`src/rtl/fib_pkg.sv`:
```
// Shared encodings for the Fibonacci controller and datapath.
// It holds the micro-op opcodes and the register-file index names.
package fib_pkg;

  localparam logic [2:0] OP_NOP  = 3'b000;
  localparam logic [2:0] OP_SETC = 3'b001;
  localparam logic [2:0] OP_DEC  = 3'b011;
  localparam logic [2:0] OP_LOAD = 3'b100;
  localparam logic [2:0] OP_TEST = 3'b101;
  localparam logic [2:0] OP_ADD  = 3'b110;
  localparam logic [2:0] OP_MOV  = 3'b111;

  localparam logic [1:0] R_CNT = 2'd0;
  localparam logic [1:0] R_A   = 2'd1;
  localparam logic [1:0] R_B   = 2'd2;
  localparam logic [1:0] R_TMP = 2'd3;

endpackage

```
`src/rtl/fib_alu.sv`:
```
// Combinational micro-op evaluator for one register-file write per cycle.
// We marks the ops that write rf[d]; carry is only meaningful for ADD.
module fib_alu
  import fib_pkg::*;
#(
  parameter int W = 16
) (
  input  logic [2:0]   opcode,
  input  logic         setc_bit,
  input  logic [W-1:0] a,
  input  logic [W-1:0] b,
  input  logic [W-1:0] imm,
  output logic [W-1:0] y,
  output logic         carry,
  output logic         we
);

  always_comb begin
    y     = '0;
    carry = 1'b0;
    we    = 1'b0;
    case (opcode)
      OP_SETC: begin
        y  = {{(W-1){1'b0}}, setc_bit};
        we = 1'b1;
      end
      OP_DEC: begin
        y  = a - {{(W-1){1'b0}}, 1'b1};
        we = 1'b1;
      end
      OP_LOAD: begin
        y  = imm;
        we = 1'b1;
      end
      OP_ADD: begin
        {carry, y} = {1'b0, a} + {1'b0, b};
        we         = 1'b1;
      end
      OP_MOV: begin
        y  = b;
        we = 1'b1;
      end
      default: ;
    endcase
  end

endmodule

```
`src/rtl/fib_datapath.sv`:
```
// Register file, zero flag, overflow flag and result handshake driven by
// the Fibonacci controller's micro-ops.
module fib_datapath
  import fib_pkg::*;
#(
  parameter int W = 16
) (
  input  logic         CLK,
  input  logic         RST_N,
  input  logic [2:0]   opcode,
  input  logic [1:0]   operand1,
  input  logic [1:0]   operand2,
  input  logic         DONE,
  input  logic [W-1:0] N_IN,
  output logic         ZERO_FLAG,
  output logic [W-1:0] RESULT,
  output logic         RESULT_VALID,
  input  logic         RESULT_READY,
  output logic         OVF
);

  logic [3:0][W-1:0] rf;
  logic [W-1:0]      alu_y;
  logic              alu_carry;
  logic              alu_we;
  logic              done_q;
  logic              capture;

  fib_alu #(.W(W)) u_alu (
    .opcode   (opcode),
    .setc_bit (operand1[1]),
    .a        (rf[operand1]),
    .b        (rf[operand2]),
    .imm      (N_IN),
    .y        (alu_y),
    .carry    (alu_carry),
    .we       (alu_we)
  );

  // The controller branches on this in the same cycle it presents TEST.
  assign ZERO_FLAG = (opcode == OP_TEST) && (rf[operand1] == '0);
  assign capture   = DONE && !done_q;

  always_ff @(posedge CLK) begin
    if (!RST_N) begin
      rf <= '0;
    end else if (alu_we) begin
      rf[operand1] <= alu_y;
    end
  end

  // A LOAD of the loop counter marks the start of a new run.
  always_ff @(posedge CLK) begin
    if (!RST_N) begin
      OVF <= 1'b0;
    end else if (opcode == OP_LOAD && operand1 == R_CNT) begin
      OVF <= 1'b0;
    end else if (opcode == OP_ADD && alu_carry) begin
      OVF <= 1'b1;
    end
  end

  // Capture takes priority over a same-edge accept so a fresh result is never lost.
  always_ff @(posedge CLK) begin
    if (!RST_N) begin
      done_q       <= 1'b0;
      RESULT       <= '0;
      RESULT_VALID <= 1'b0;
    end else begin
      done_q <= DONE;
      if (capture) begin
        RESULT       <= rf[R_A];
        RESULT_VALID <= 1'b1;
      end else if (RESULT_VALID && RESULT_READY) begin
        RESULT_VALID <= 1'b0;
      end
    end
  end

endmodule

```
`config.mk`:
```
export PLATFORM = ihp-sg13g2
export DESIGN_NAME = fib_datapath
export DESIGN_NICKNAME = d
export VERILOG_FILES = /design/src/rtl/fib_pkg.sv /design/src/rtl/fib_alu.sv /design/src/rtl/fib_datapath.sv
export SDC_FILE = /design/constraint.sdc
export NUM_CORES = 1
export LEC_CHECK = 0
export BUFFER_PORTS_ARGS = -buffer_cell sg13g2_buf_2
export CAP_MARGIN = 20
export CORE_MARGIN = 20
export CORE_UTILIZATION = 40
export CTS_BUF_LIST = sg13g2_buf_8
export CTS_CLUSTER_DIAMETER = 60
export DETAILED_ROUTE_END_ITERATION = 7
export GPL_ROUTABILITY_DRIVEN = 0
export GPL_TIMING_DRIVEN = 0
export PLACE_DENSITY = 0.67
export SLEW_MARGIN = 40
export SYNTH_ARGS = -nofsm -noshare
export SYNTH_HDL_FRONTEND = slang
export SYNTH_HIERARCHICAL = 1
export SYNTH_SLANG_ARGS = --single-unit
```
`constraint.sdc`:
```
create_clock -name CLK -period 3.12 [get_ports CLK]
set_clock_uncertainty 0.15 [all_clocks]
set_input_delay 0.156 -clock CLK [delete_from_list [all_inputs] [get_ports CLK]]
set_output_delay 0.156 -clock CLK [all_outputs]
set_load 0.02 [all_outputs]
```
## After elaboration in Yosys (flattened, before gate mapping)

Cells that the tools add are included.

| operators by class | value |
|---|---|
| add/sub/neg operators | 2 |
| order comparisons | 3 |
| equal/unequal tests | 6 |
| multiplexer cells | 12 |
| bitwise operators | 1 |
| reduce and logical (&&, ||, !) cells | 12 |

Operators with widths:

| kind | count |
|---|---|
| 16-bit one-hot mux with 5 select lines | 1 |
| 16-bit binary-select mux with 2-bit select | 2 |
| 64-bit bitwise mux | 1 |
| 16-bit 2-to-1 mux | 3 |
| 16-bit demux with 2-bit select | 1 |
| 16-bit by 16-bit adder with 17-bit output | 1 |
| 16-bit logical NOT | 1 |
| 16-bit by 1-bit subtractor with 16-bit output (second input constant) | 1 |
| 3-bit == test (second input constant) | 4 |
| 1-bit logical AND | 6 |
| 2-bit by 3-bit < comparator with 1-bit output (second input constant) | 2 |
| 5-bit OR reduction | 1 |
| 1-bit 2-to-1 mux | 4 |
| 3-bit by 1-bit == test with 1-bit output (second input constant) | 1 |
| 3-bit by 2-bit == test with 1-bit output (second input constant) | 1 |
| 2-bit by 1-bit greater-or-equal comparator with 1-bit output (second input constant) | 1 |
| 2-bit logical NOT | 1 |
| 2-bit nonzero test | 1 |
| 2-bit OR reduction | 1 |
| 1-bit logical NOT | 1 |
| 1-bit NOT | 1 |

| storage, ports and cells | value |
|---|---|
| register bits after elaboration | 83 |
| bits of input ports | 27 |

## Logic depth before layout (Yosys ltp)

Gate-level depths: netlist of run 1.

| logic depth | value |
|---|---|
| depth after elaboration | 5 |
| depth in mapped cells | 16 |
| gate-level depth less buffers | 13 |

## Hierarchy

The synthesis of run 1 kept the hierarchy.

Modules (own cells, without submodules):

| module | instances | cells an instance | area each (um2) | seq. area each (um2) |
|---|---|---|---|---|
| fib_datapath | 1 | 346 | 8,088.6 | 4,066.1 |
| fib_alu | 1 | 243 | 2,488.1 | 0.0 |

## Least setup slack after synthesis of run 1

OpenSTA, ideal clock, no wires.

| timing | value |
|---|---|
| kind | input to register |
| start point | input operand2[1] |
| end point | register rf[15] (netlist name) |
| setup time | 0.117 ns |
| arrival time | 2.305 ns |
| required time | 2.853 ns |
| path slack | 0.548 ns |
| stages on the path | 15 |
| cell sequence | buf_2 > buf_2 > mux4_1 > xnor2_1 > or3_1 > nor4_1 > a221oi_1 > and2_1 > a22oi_1 > a21oi_2 > nor2_2 > or4_1 > nand3b_1 > mux2_1 > and2_1 |

| between the ends | value |
|---|---|
| longest elaborated chain between the ends | 5 |

RTL lines:

| item | RTL line | RTL |
|---|---|---|
| start, declared | fib_datapath.sv:12 | `input logic [1:0] operand2,` |
| 16-bit binary-select mux with 2-bit select * | fib_datapath.sv:33 | `.b (rf[operand2]),` |
| 16-bit 2-to-1 mux (not written as such) * | fib_datapath.sv:33 |  |
| 16-bit by 16-bit adder with 17-bit output | fib_alu.sv:36 | `{carry, y} = {1'b0, a} + {1'b0, b};` |
| 16-bit one-hot mux with 5 select lines * | fib_alu.sv:22 | `case (opcode)` |
| via alu_y[15] | fib_datapath.sv:23 | `logic [W-1:0] alu_y;` |
| 64-bit bitwise mux * | fib_datapath.sv:48 | `rf[operand1] <= alu_y;` |
| end signal, assigned by index | fib_datapath.sv:48 |  |
| end, declared | fib_datapath.sv:22 | `logic [3:0][W-1:0] rf;` |

Mark *: on every way through the listed nets, which the timed path passes. The rest lies on a longest branch. The select of a mux whose other input is x is not followed.
A chain may end at the register's enable or synchronous reset.

## Worst setup path in the final report of run 1

| timing | value |
|---|---|
| start point | input operand1[1] |
| end point | register rf[63] (netlist name) |

| between the ends | value |
|---|---|
| longest elaborated chain between the ends | 5 |
| elaborated cells on any way between the ends | 11 |

RTL lines:

| item | RTL line | RTL |
|---|---|---|
| start, declared | fib_datapath.sv:11 | `input logic [1:0] operand1,` |
| 16-bit binary-select mux with 2-bit select * | fib_datapath.sv:32 | `.a (rf[operand1]),` |
| 16-bit 2-to-1 mux (not written as such) * | fib_datapath.sv:32 |  |
| 16-bit by 16-bit adder with 17-bit output or 16-bit by 1-bit subtractor with 16-bit output (tied branches) | fib_alu.sv:36, fib_alu.sv:28 |  |
| 16-bit one-hot mux with 5 select lines * | fib_alu.sv:22 |  |
| via alu_y[15] | fib_datapath.sv:23 |  |
| 64-bit bitwise mux * | fib_datapath.sv:48 |  |

Marks and branches as above.

==> results by group, run 1 <==
Status
  • Outcome: complete, but fails checks
  • Failing checks: max-fanout violations

Setup path
  • CP Launch Type: primary input
  • R2R cell count: 13
  • Reg-to-reg setup timing slack: between 300 and 400 ps
  • Reg2reg start: rf[19]
  • Crit Path Class: in -> reg
  • Arr. time, crit path: 2990 ps
  • Setup crit end kind: flop
  • Max FO, Critical Path: 8
  • Worst r2r dst: rf[63]
  • Crit path required time: a little over 3000 ps

Yosys
  • Most frequent cell after synthesis: dfrbpq_1
  • Total number of yosys warnings: 4
  • Synth top area cells: dfrbpq_1, mux4_1, mux2_1, and2_1, o21ai_1
  • Sequential fraction of the synthesis area: 38.4%
  • Area leader, netlist: dfrbpq_1
  • Synth top area share: roughly 38%
  • Register bit total from synthesis: 83
  • Cell area after synthesis: approximately 11000 um2
  • Synth cell count leaders: dfrbpq_1, and2_1, mux2_1
  • Ys flop type: dfrbpq_1
  • Distinct cells, synth: 38
  • Cells after synthesis: between 500 and 600
  • Synthesized area per cell: about 18 um2

Global routing
  • Vias in the first global route: slightly above 5000
  • Largest net degree at the start of global routing: 17
  • Total global routing overflow: 0
  • All-Layer GR Usage: a little over 8%
  • Initial antenna violation count: 0
  • First-pass GRT wire length: ~38000 um

Final layout
  • Design area: 12400 um2
  • Multi-input gate area: between 5000 and 6000 um2
  • N_diodes: 0
  • Final core utilization: about half
  • Layout area overhead: 17.6%
  • FILL cells: 1500
  • Share of post-route cells with drive strength above 1: around an eighth
  • Nets@finish: 806
  • Register area: between 4000 and 5000 um2

Detailed routing
  • Final WL: about 25000 um
  • DR pass1 iterations: 5
  • Initial drt markers: 417
  • DR WL/cell: 31.7 um
  • DRC Markers: 0
  • Drt via density: approximately 6.6
  • Vias after detailed routing: just over 5000
  • Detail Route Antenna Nets: 0

Place
  • Detailed-placement wirelength estimate: between 20000 and 25000 um
  • Port Buf Inserts: 42
  • Place WS: -695 ps
  • Placed Area: between 10000 and 15000 um2

STA
  • Fin. max-slew vios: 0
  • Min Hold Slack: between 30 and 40 ps
  • Max-fanout violation count: 1
  • Worst Setup Slack, final: approximately 110 ps
  • Setup-failing EPs final: 0
  • Slew margin rel.: 80.7%
  • Final hold violation count: 0
  • Minimum clock period: about 3000 ps
  • Final Cycle Share: a little over nine tenths
  • Unrepaired setup endpoints after global routing: false
  • Slew @ Worst Pin: 485 ps
  • Max Fclk: about 0.33 GHz

Floorplan
  • FP Rows: 42
  • Core area: approximately 26000 um2
  • Die Width: 203 um
  • Number of primary I/O pins: 46
  • Tapcells: 0
  • Die footprint: between 40000 and 50000 um2
  • Effective utilization at floorplan: between 40% and 50%
  • Die Y: slightly above 200 um

Power and ir drop
  • VDD IR max: 4.23 mV
  • Leakage: between 800 and 900 nW
  • Pwr/cell area: just over 200 nW/um2

Clock network
  • # clock sinks: 83
  • CTS root buffer: buf_8
  • CTS Buf Count: 17
  • Worst-path clk slew: about 30 ps
  • TritonCTS clock tree: built
  • H-tree depth: 4
  • CTS Buffer Depth: 2
  • Clock latency on the worst-skew pair: 250 ps

Min path
  • Worst min path class: in -> reg
  • Min-delay src: RST_N
  • Hold Path Stages: 3
  • Hold endpoint: rf[47]

Job
  • Max_cap viols: 0
[metal layers]
layer / vias up / GRT usage [%] / wire [um]
Metal5: - / 0 / 27
Metal4: 2 / 0.976 / 1870
Metal3: 264 / 12.0 / 10500
Metal2: 2423 / 20.7 / 12700
Metal1: 2504 / - / -
[flip-flops by register name (all words and copies together), names as in the netlist]
register and cells:
rf 64, RESULT 16, OVF 1, RESULT_VALID 1, done_q 1
[worst max-delay path, cell delays in order]
cell and delay [ps]:
buf_2 80, buf_16 80, buf_4 150, buf_16 110, buf_4 140, mux4_1 330, buf_16 110, buf_2 120
a21o_1 120, a221oi_1 160, o21ai_1 140, a221oi_1 240, nand2b_1 130, a22oi_1 140, a21oi_2 120, nor2_2 90
and4_1 90, nand3b_1 200, mux2_1 180, and2_1 80
[final cells by class]
cell class	count	area share (%)
clock inverter	13	0.569
tie	83	4.84
multi-input combinational	439	47.2
timing repair buffer	89	6.40
clock buffer	17	3.22
inverter	26	1.14
buffer	40	3.98
sequential	83	32.7
[timing repair]
| item | CTS | global route |
|---|---|---|
| resized for setup | 5 | 4 |
| hold buffers | 5 | 0 |
| endpoints found under the hold margin | 3 | 0 |
| pin swaps | 2 | 4 |
| setup endpoints to repair | 29 | 17 |
| setup buffers | 5 | 5 |
[worst max path at each step]
stage,startpoint,endpoint,cells after the start,slack [ps]
3_3_place_gp,operand2[0],rf[46],15,130
6_report,operand1[1],rf[63],20,110
3_5_place_dp,operand1[1],rf[14],20,-690
5_1_grt,operand1[1],rf[63],18,30
2_1_floorplan,operand2[1],rf[15],15,550
4_1_cts,operand1[1],OVF,20,30
[cell families after synthesis]
group	count (synthesis)	share of synthesized area, %
buffers and inverters	66	6.02
other	1	0.0686
AOI/OAI and AO/OA	119	11.3
DFF	83	38.4
muxes	98	22.8
and+or+nand+nor	183	16.0
xor gates and xnor gates	39	5.35
[stage by stage]
| step | TNS [ps] | cells | total power, mW |
|---|---|---|---|
| finish | 0 | 790 | 2.55 |
| detailed placement | -15170 | 745 | 1.83 |
| CTS | 0 | 785 | 2.56 |
| global route | 0 | 790 | 2.63 |
| global placement | 0 | 713 | 1.81 |
| floorplan | 0 | 671 | 1.74 |
[layout by cell type, fill, tap and decap left out, drive strengths merged]
cell type	n
nor3	10
or2	6
mux2	66
or3	2
xor2	16
nor2b	6
a221oi	4
tiehi	83
nor2	22
nand2	37
nand3	5
o21ai	42
and2	69
nor4	6
inv	39
a21o	6
and3	2
mux4	32
dfrbpq	83
xnor2	23
nand4	3
and4	1
or4	3
dlygate4sd3	5
nand2b	9
nand3b	2
a22oi	32
a21oi	35
buf	141
[power by group]
part,internal [mW],switching (mW)
Combinational,0.168,0.181
Clock,0.410,0.313
Sequential,1.47,0.0120
Total,2.05,0.505
No activity file was read; power rests on OpenSTA's default activity.
==> run 2, diff against run 1 <==
Settings changed: ABC_AREA set to 1.
==> run 2 against run 1 <==
Effect of this change:
- clock power is 2% lower
- largest cell class unchanged
- the run still ends with max-fanout violations unresolved
- synthesized cell count is 43% higher
- highest routed layer unchanged
- critical path depth is 14 higher
- design area is 1.4% lower
- final cell count is 33% higher
- first-iteration DRC count is 1.7% higher
- sequential cell count stayed put
==> results by group, run 2 <==
Power and ir drop
  • Sequential Power Share: 58.0% (about the same)
  • Switching share of power: 22.8% (+3.0 points)
  • Comb power frac: 15.5% (+1.8 points)
  • Switch Pwr: 609 uW (+21%)
  • Clock share of power: 26.5% (-1.8 points)
  • VDD IR max: 2.44 mV (-42%)
  • Leakage: 825 nW (-8.0%)
  • Pwr/cell area: 218 nW/um2 (+6.0%)
  • Int Power: 2.06 mW (+0.62%)

Yosys
  • Distinct cells, synth: 31 (-18%)
  • Synth top area share: 39.2% (+0.75 points)
  • Synth cell count leaders: nand2_1, a21oi_1, inv_1
  • Ys flop type: dfrbpq_1
  • Area leader, netlist: dfrbpq_1
  • Sequential fraction of the synthesis area: 39.2% (+0.75 points)
  • Synthesized area per cell: 12.3 um2 (-31%)
  • Cell area after synthesis: 10400 um2 (-1.9%)
  • Register bit total from synthesis: 83 (unchanged)
  • Most frequent cell after synthesis: nand2_1
  • Cells after synthesis: 842 (+43%)
  • Total number of yosys warnings: 4 (unchanged)
  • Synth top area cells: dfrbpq_1, nand2_1, a21oi_1, o21ai_1, inv_1

Detailed routing
  • DR pass1 iterations: 5 (unchanged)
  • Metal3 wire length: 12900 um (+23%)
  • DRC Markers: 0 (unchanged)
  • Initial drt markers: 424 (+1.7%)
  • Drt via density: 5.79 (-12%)
  • DR WL/cell: 25.1 um (-21%)
  • WL Metal4: 1650 um (-12%)
  • Final WL: 26400 um (+5.1%)
  • Detail Route Antenna Nets: 0 (unchanged)
  • Metal2 wire length: 11700 um (-7.6%)
  • Vias after detailed routing: 6069 (+17%)

Status
  • Outcome: complete, but fails checks
  • Failing checks: max-fanout violations

Setup path
  • Worst setup path startpoint: operand1[1]
  • Crit Path Class: in -> reg
  • Reg2reg start: rf[16]
  • Crit path required time: 3090 ps (about the same)
  • Max FO, Critical Path: 8 (unchanged)
  • Crit path max-delay family: simple AND/OR/NAND/NOR gates
  • Crit path largest cell delay: 180 ps (-150 ps)
  • Arr. time, crit path: 2820 ps (-170 ps)
  • WP buf/inv: 13 (+6)
  • Setup crit end kind: flop
  • CP Launch Type: primary input
  • Worst path slowest cell: nand2_1
  • CP most frequent cell: nor2_2

Final layout
  • FILL cells: 1591 (+6.1%)
  • N_diodes: 0 (unchanged)
  • Largest register by flop count: rf
  • Share of post-route cells with drive strength above 1: 11.4% (-0.97 points)
  • Nets@finish: 1065 (+32%)
  • Layout area overhead: 18.3%
  • Most frequent cells in the layout: nand2_1, a21oi_1, inv_1, o21ai_1
  • Commonest non-fill, non-tap cell in the layout: nand2_1
  • Largest regs: rf x64, RESULT x16
  • Largest register FFs: 64 (unchanged)

Global routing
  • Initial antenna violation count: 0 (unchanged)
  • Largest net degree at the start of global routing: 17 (unchanged)
  • Total global routing overflow: 0 (unchanged)
  • All-Layer GR Usage: 8.75% (+0.62 points)
  • Vias in the first global route: 5804 (+13%)
  • First-pass GRT wire length: 39000 um (+3.8%)

Floorplan
  • Effective utilization at floorplan: 41.6% (+0.56 points)
  • Tapcells: 0 (unchanged)
  • Number of primary I/O pins: 46 (unchanged)
  • Die Y: 201 um (-0.77%)
  • Core area: 24900 um2 (-3.2%)
  • Die footprint: 40400 um2 (-1.5%)
  • FP Rows: 41 (-2.4%)
  • Die Width: 201 um (-0.77%)

Clock network
  • H-tree depth: 4 (unchanged)
  • CTS Buffer Depth: 2 (unchanged)
  • Worst-path clk slew: 30 ps (about the same)
  • Clock latency on the worst-skew pair: 240 ps (about the same)
  • # clock sinks: 83 (unchanged)
  • CTS root buffer: buf_8
  • TritonCTS clock tree: built
  • CTS Buf Count: 17 (unchanged)

STA
  • Slew @ Worst Pin: 544 ps (+59.5 ps)
  • Slew margin rel.: 78.3% (-2.4 points)
  • Final Cycle Share: 91.6% (-4.9 points)
  • Worst Setup Slack, final: 261 ps (+154 ps)
  • Setup-failing EPs final: 0 (unchanged)
  • Final hold violation count: 0 (unchanged)
  • Setup TNS: 0 ps (unchanged)
  • Max Fclk: 0.350 GHz (+5.4%)
  • Max-fanout violation count: 1 (unchanged)
  • Minimum clock period: 2860 ps (-154 ps)
  • Fin. max-slew vios: 0 (unchanged)

Place
  • Port Buf Inserts: 41 (-2.4%)
  • Detailed-placement wirelength estimate: 21800 um (+7.8%)
  • Place WS: -256 ps (+439 ps)

Job
  • Max_cap viols: 0 (unchanged)

Min path
  • Worst min path class: in -> reg
  • Min-delay src: RST_N
## run 2: logic make-up (layout without fill, tap and decap cells)
logic type | after synthesis | count (layout) | synth area share [%]
DFF | 83 | 83 | 39.2
other | 1 | 83 | 0.0700
buffers and inverters | 166 | 291 | 10.8
AOI/OAI and AO/OA | 258 | 258 | 23.1
and+or+nand+nor | 327 | 327 | 25.8
xor gates and xnor gates | 7 | 7 | 0.979
## run 2: power groups by stage
stage / clock [mW] / combinational, mW / sequential, mW
floorplan: 0 / 0.264 / 1.56
global placement: 0 / 0.375 / 1.56
detailed placement: 0 / 0.396 / 1.56
CTS: 0.722 / 0.401 / 1.55
global route: 0.761 / 0.458 / 1.55
finish: 0.707 / 0.414 / 1.55
## run 2: area by class of cell
cell class | instances | area (um2) | area share [%]
buffer | 46 | 445 | 3.62
sequential | 83 | 4070 | 33.1
timing repair buffer | 95 | 822 | 6.70
multi-input combinational | 592 | 5180 | 42.2
clock buffer | 17 | 401 | 3.27
clock inverter | 13 | 70.8 | 0.577
tie | 83 | 602 | 4.91
inverter | 120 | 684 | 5.57
## run 2: routing by layer
metal	global-route usage (%)	share of wire, %
Metal2	19.2	44
Metal3	15.5	49
Metal4	0.741	6.3
Metal5	0	0.28
## run 2: metrics by stage
stage	util [%]	hold slack (ps)	cells	power, mW	area [um2]
CTS	48.8	32.1	1040	2.67	12200
global placement	45.5	140	965	1.94	11300
finish	49.2	60.1	1049	2.67	12300
floorplan	-	85.4	924	1.82	11000
detailed placement	46.7	147	1007	1.96	11600
global route	49.2	44.3	1049	2.77	12300
## run 2: path summary, 6_finish.rpt
| kind | endpoint | slack, ps | depth (start not counted) |
|---|---|---|---|
| worst max-delay path | rf[31] | 260 | 34 |
| worst min-delay path | RESULT[6] | 60 | 4 |
| worst max register to register | rf[31] | 330 | 28 |
| worst min register to register | rf[5] | 150 | 2 |
## run 2: worst min-delay path: cells and delay by family
| family | cells | cell delay [ps] |
|---|---|---|
| buf+inv | 2 | 170 |
| compound gates | 2 | 80 |
## run 2: what timing repair did
| action | CTS | global route |
|---|---|---|
| setup buffers | 0 | 8 |
| setup endpoints to repair | 4 | 20 |
| pin swaps | 0 | 2 |
| resized for setup | 1 | 10 |
| endpoints found under the hold margin | 4 | 1 |
| hold buffers | 3 | 1 |
==> run 3, diff against run 2 <==
Settings changed: CORE_MARGIN 20 to 25.
==> run 3 against run 2 <==
Effect of this change:
- the run still ends with max-fanout violations unresolved
- combinational power decreased by 1%
- power decreased by 0.29%
- largest power group unchanged
- final cell count decreased by 0.29%
==> results by group, run 3 (same netlist as run 2, synthesis figures left out) <==
Clock network
  • # clock sinks: 83 (unchanged)
  • CTS root buffer: buf_8
  • Clock latency on the worst-skew pair: 250 ps (about the same)
  • CTS Buf Count: 17 (unchanged)
  • H-tree depth: 4 (unchanged)
  • TritonCTS clock tree: built
  • Worst-path clk slew: 30 ps (about the same)
  • CTS Buffer Depth: 2 (unchanged)

Min path
  • Hold endpoint: OVF
  • Min-delay src: opcode[1]
  • Hold Path Stages: 3 (-1)
  • Worst min path class: in -> reg

Global routing
  • Vias in the first global route: 5825 (+0.36%)
  • All-Layer GR Usage: 7.84% (-0.91 points)
  • Total global routing overflow: 0 (unchanged)
  • Initial antenna violation count: 0 (unchanged)
  • First-pass GRT wire length: 39200 um (+0.59%)
  • Largest net degree at the start of global routing: 17 (unchanged)

Setup path
  • Worst r2r dst: rf[62]
  • Setup crit end kind: flop
  • Max FO, Critical Path: 8 (unchanged)
  • R2R cell count: 28 (unchanged)
  • Crit path largest cell delay: 190 ps (about the same)
  • Crit Path Class: in -> reg
  • CP most frequent cell: nor2_2
  • Worst path slowest cell: inv_1
  • CP Launch Type: primary input
  • Reg2reg start: rf[16]
  • Crit path required time: 3090 ps (about the same)
  • Crit path max-delay family: simple AND/OR/NAND/NOR gates
  • WP buf/inv: 11 (-2)
  • Reg-to-reg setup timing slack: 310 ps (-20 ps)
  • Arr. time, crit path: 2840 ps (+20 ps)

Floorplan
  • Die footprint: 44500 um2 (+10%)
  • Number of primary I/O pins: 46 (unchanged)
  • Tapcells: 0 (unchanged)
  • FP Rows: 42 (+2.4%)
  • Die Width: 211 um (+5.0%)
  • Die Y: 211 um (+5.0%)
  • Effective utilization at floorplan: 40.8% (-0.87 points)
  • Core area: 25500 um2 (+2.1%)

Final layout
  • Most frequent cells in the layout: nand2_1, a21oi_1, inv_1, o21ai_1
  • Largest register by flop count: rf
  • Share of post-route cells with drive strength above 1: 11.5% (+0.033 points)
  • Largest register FFs: 64 (unchanged)
  • Largest regs: rf x64, RESULT x16
  • N_diodes: 0 (unchanged)
  • Layout area overhead: 18.0%
  • Nets@finish: 1062 (-0.28%)
  • Commonest non-fill, non-tap cell in the layout: nand2_1
  • Final core utilization: 48.1% (-1.1 points)

Detailed routing
  • Detail Route Antenna Nets: 0 (unchanged)
  • Metal2 wire length: 12000 um (+2.5%)
  • Vias after detailed routing: 6030 (-0.64%)
  • DRC Markers: 0 (unchanged)
  • Final WL: 26400 um (+0.34%)
  • WL Metal4: 1690 um (+2.6%)
  • DR pass1 iterations: 5 (unchanged)
  • Metal3 wire length: 12700 um (-1.5%)
  • DR WL/cell: 25.3 um (+0.63%)
  • Drt via density: 5.76 (-0.36%)
  • Initial drt markers: 444 (+4.7%)

STA
  • Fin. max-slew vios: 0 (unchanged)
  • Slew @ Worst Pin: 530 ps (-14.5 ps)
  • Final Cycle Share: 92.2% (+0.55 points)
  • Max Fclk: 0.348 GHz (-0.60%)
  • Setup-failing EPs final: 0 (unchanged)
  • Max-fanout violation count: 1 (unchanged)
  • Final hold violation count: 0 (unchanged)
  • Slew margin rel.: 78.9% (+0.58 points)
  • Min Hold Slack: 17.6 ps (-42.5 ps)
  • Unrepaired setup endpoints after global routing: true
  • Minimum clock period: 2880 ps (+17.3 ps)

Place
  • Detailed-placement wirelength estimate: 22100 um (+1.1%)
  • Port Buf Inserts: 41 (unchanged)

Power and ir drop
  • Int Power: 2.06 mW (about the same)
  • Switch Pwr: 603 uW (-1.1%)
  • Comb power frac: 15.4% (about the same)
  • Leakage: 858 nW (+3.9%)
  • Clock share of power: 26.4% (about the same)
  • Sequential Power Share: 58.2% (+0.2 points)
  • Pwr/cell area: 217 nW/um2 (about the same)
  • Switching share of power: 22.6% (-0.18 points)
  • Final Power: 2.66 mW (-0.29%)
  • VDD IR max: 4.63 mV (+90%)

Status
  • Outcome: complete, but fails checks
  • Failing checks: max-fanout violations

Job
  • Max_cap viols: 0 (unchanged)
==> run 3: final cells by class <==
cell class | count | area, um2
Inverter | 120 | 682
Fill cell | 1647 | 13200
Multi-Input combinational cell | 592 | 5180
Sequential cell | 83 | 4070
Clock inverter | 13 | 70.8
Clock buffer | 17 | 401
Timing Repair Buffer | 92 | 791
Buffer | 46 | 445
Tie cell | 83 | 602
==> run 3: power groups by stage <==
stage               logic, mW  registers [mW]  clock network, mW
finish                  0.409            1.55              0.704
global route            0.455            1.55              0.763
CTS                     0.400            1.55              0.719
detailed placement      0.397            1.56                  0
global placement        0.375            1.56                  0
floorplan               0.264            1.56                  0
==> run 3: tightest hold or removal path, cell delays in order <==
cell	delay, ps
buf_2	90
inv_1	50
a21oi_1	70
==> run 3: worst max path at each step <==
stage                      startpoint     end  slack (ps)  depth (start not counted)
after global placement    operand2[0]     OVF          -8                         29
after global routing      operand1[1]     OVF         -20                         34
after detailed placement  operand1[1]  rf[47]        -260                         34
final                     operand1[1]  rf[62]         240                         32
after floorplan           operand2[0]     OVF         630                         29
after CTS                 operand1[1]  rf[31]         110                         35
==> run 3: metrics by stage <==
step	TNS (ps)	cells	area, um2	worst slack, ps
finish	0	1046	12200	244
global route	-24.2	1046	12200	-24.2
CTS	0	1039	12200	110
detailed placement	-3280	1007	11600	-265
global placement	-7.72	965	11300	-7.72
floorplan	0	924	11000	631
==> run 3: what timing repair did <==
action	in CTS	in global routing
hold buffers	2	1
setup endpoints to repair	3	13
pin swaps	0	2
setup buffers	0	6
gates cloned	0	0
endpoints found under the hold margin	5	1
gates resized for setup	1	10
==> run 3: routing by layer <==
layer | vias to the layer above | track usage [%] | part of all wire, %
Metal5 | - | 0 | 0.083
Metal4 | 6 | 0.284 | 6.4
Metal3 | 228 | 13.6 | 48
Metal2 | 2665 | 17.9 | 45
Metal1 | 3131 | - | -
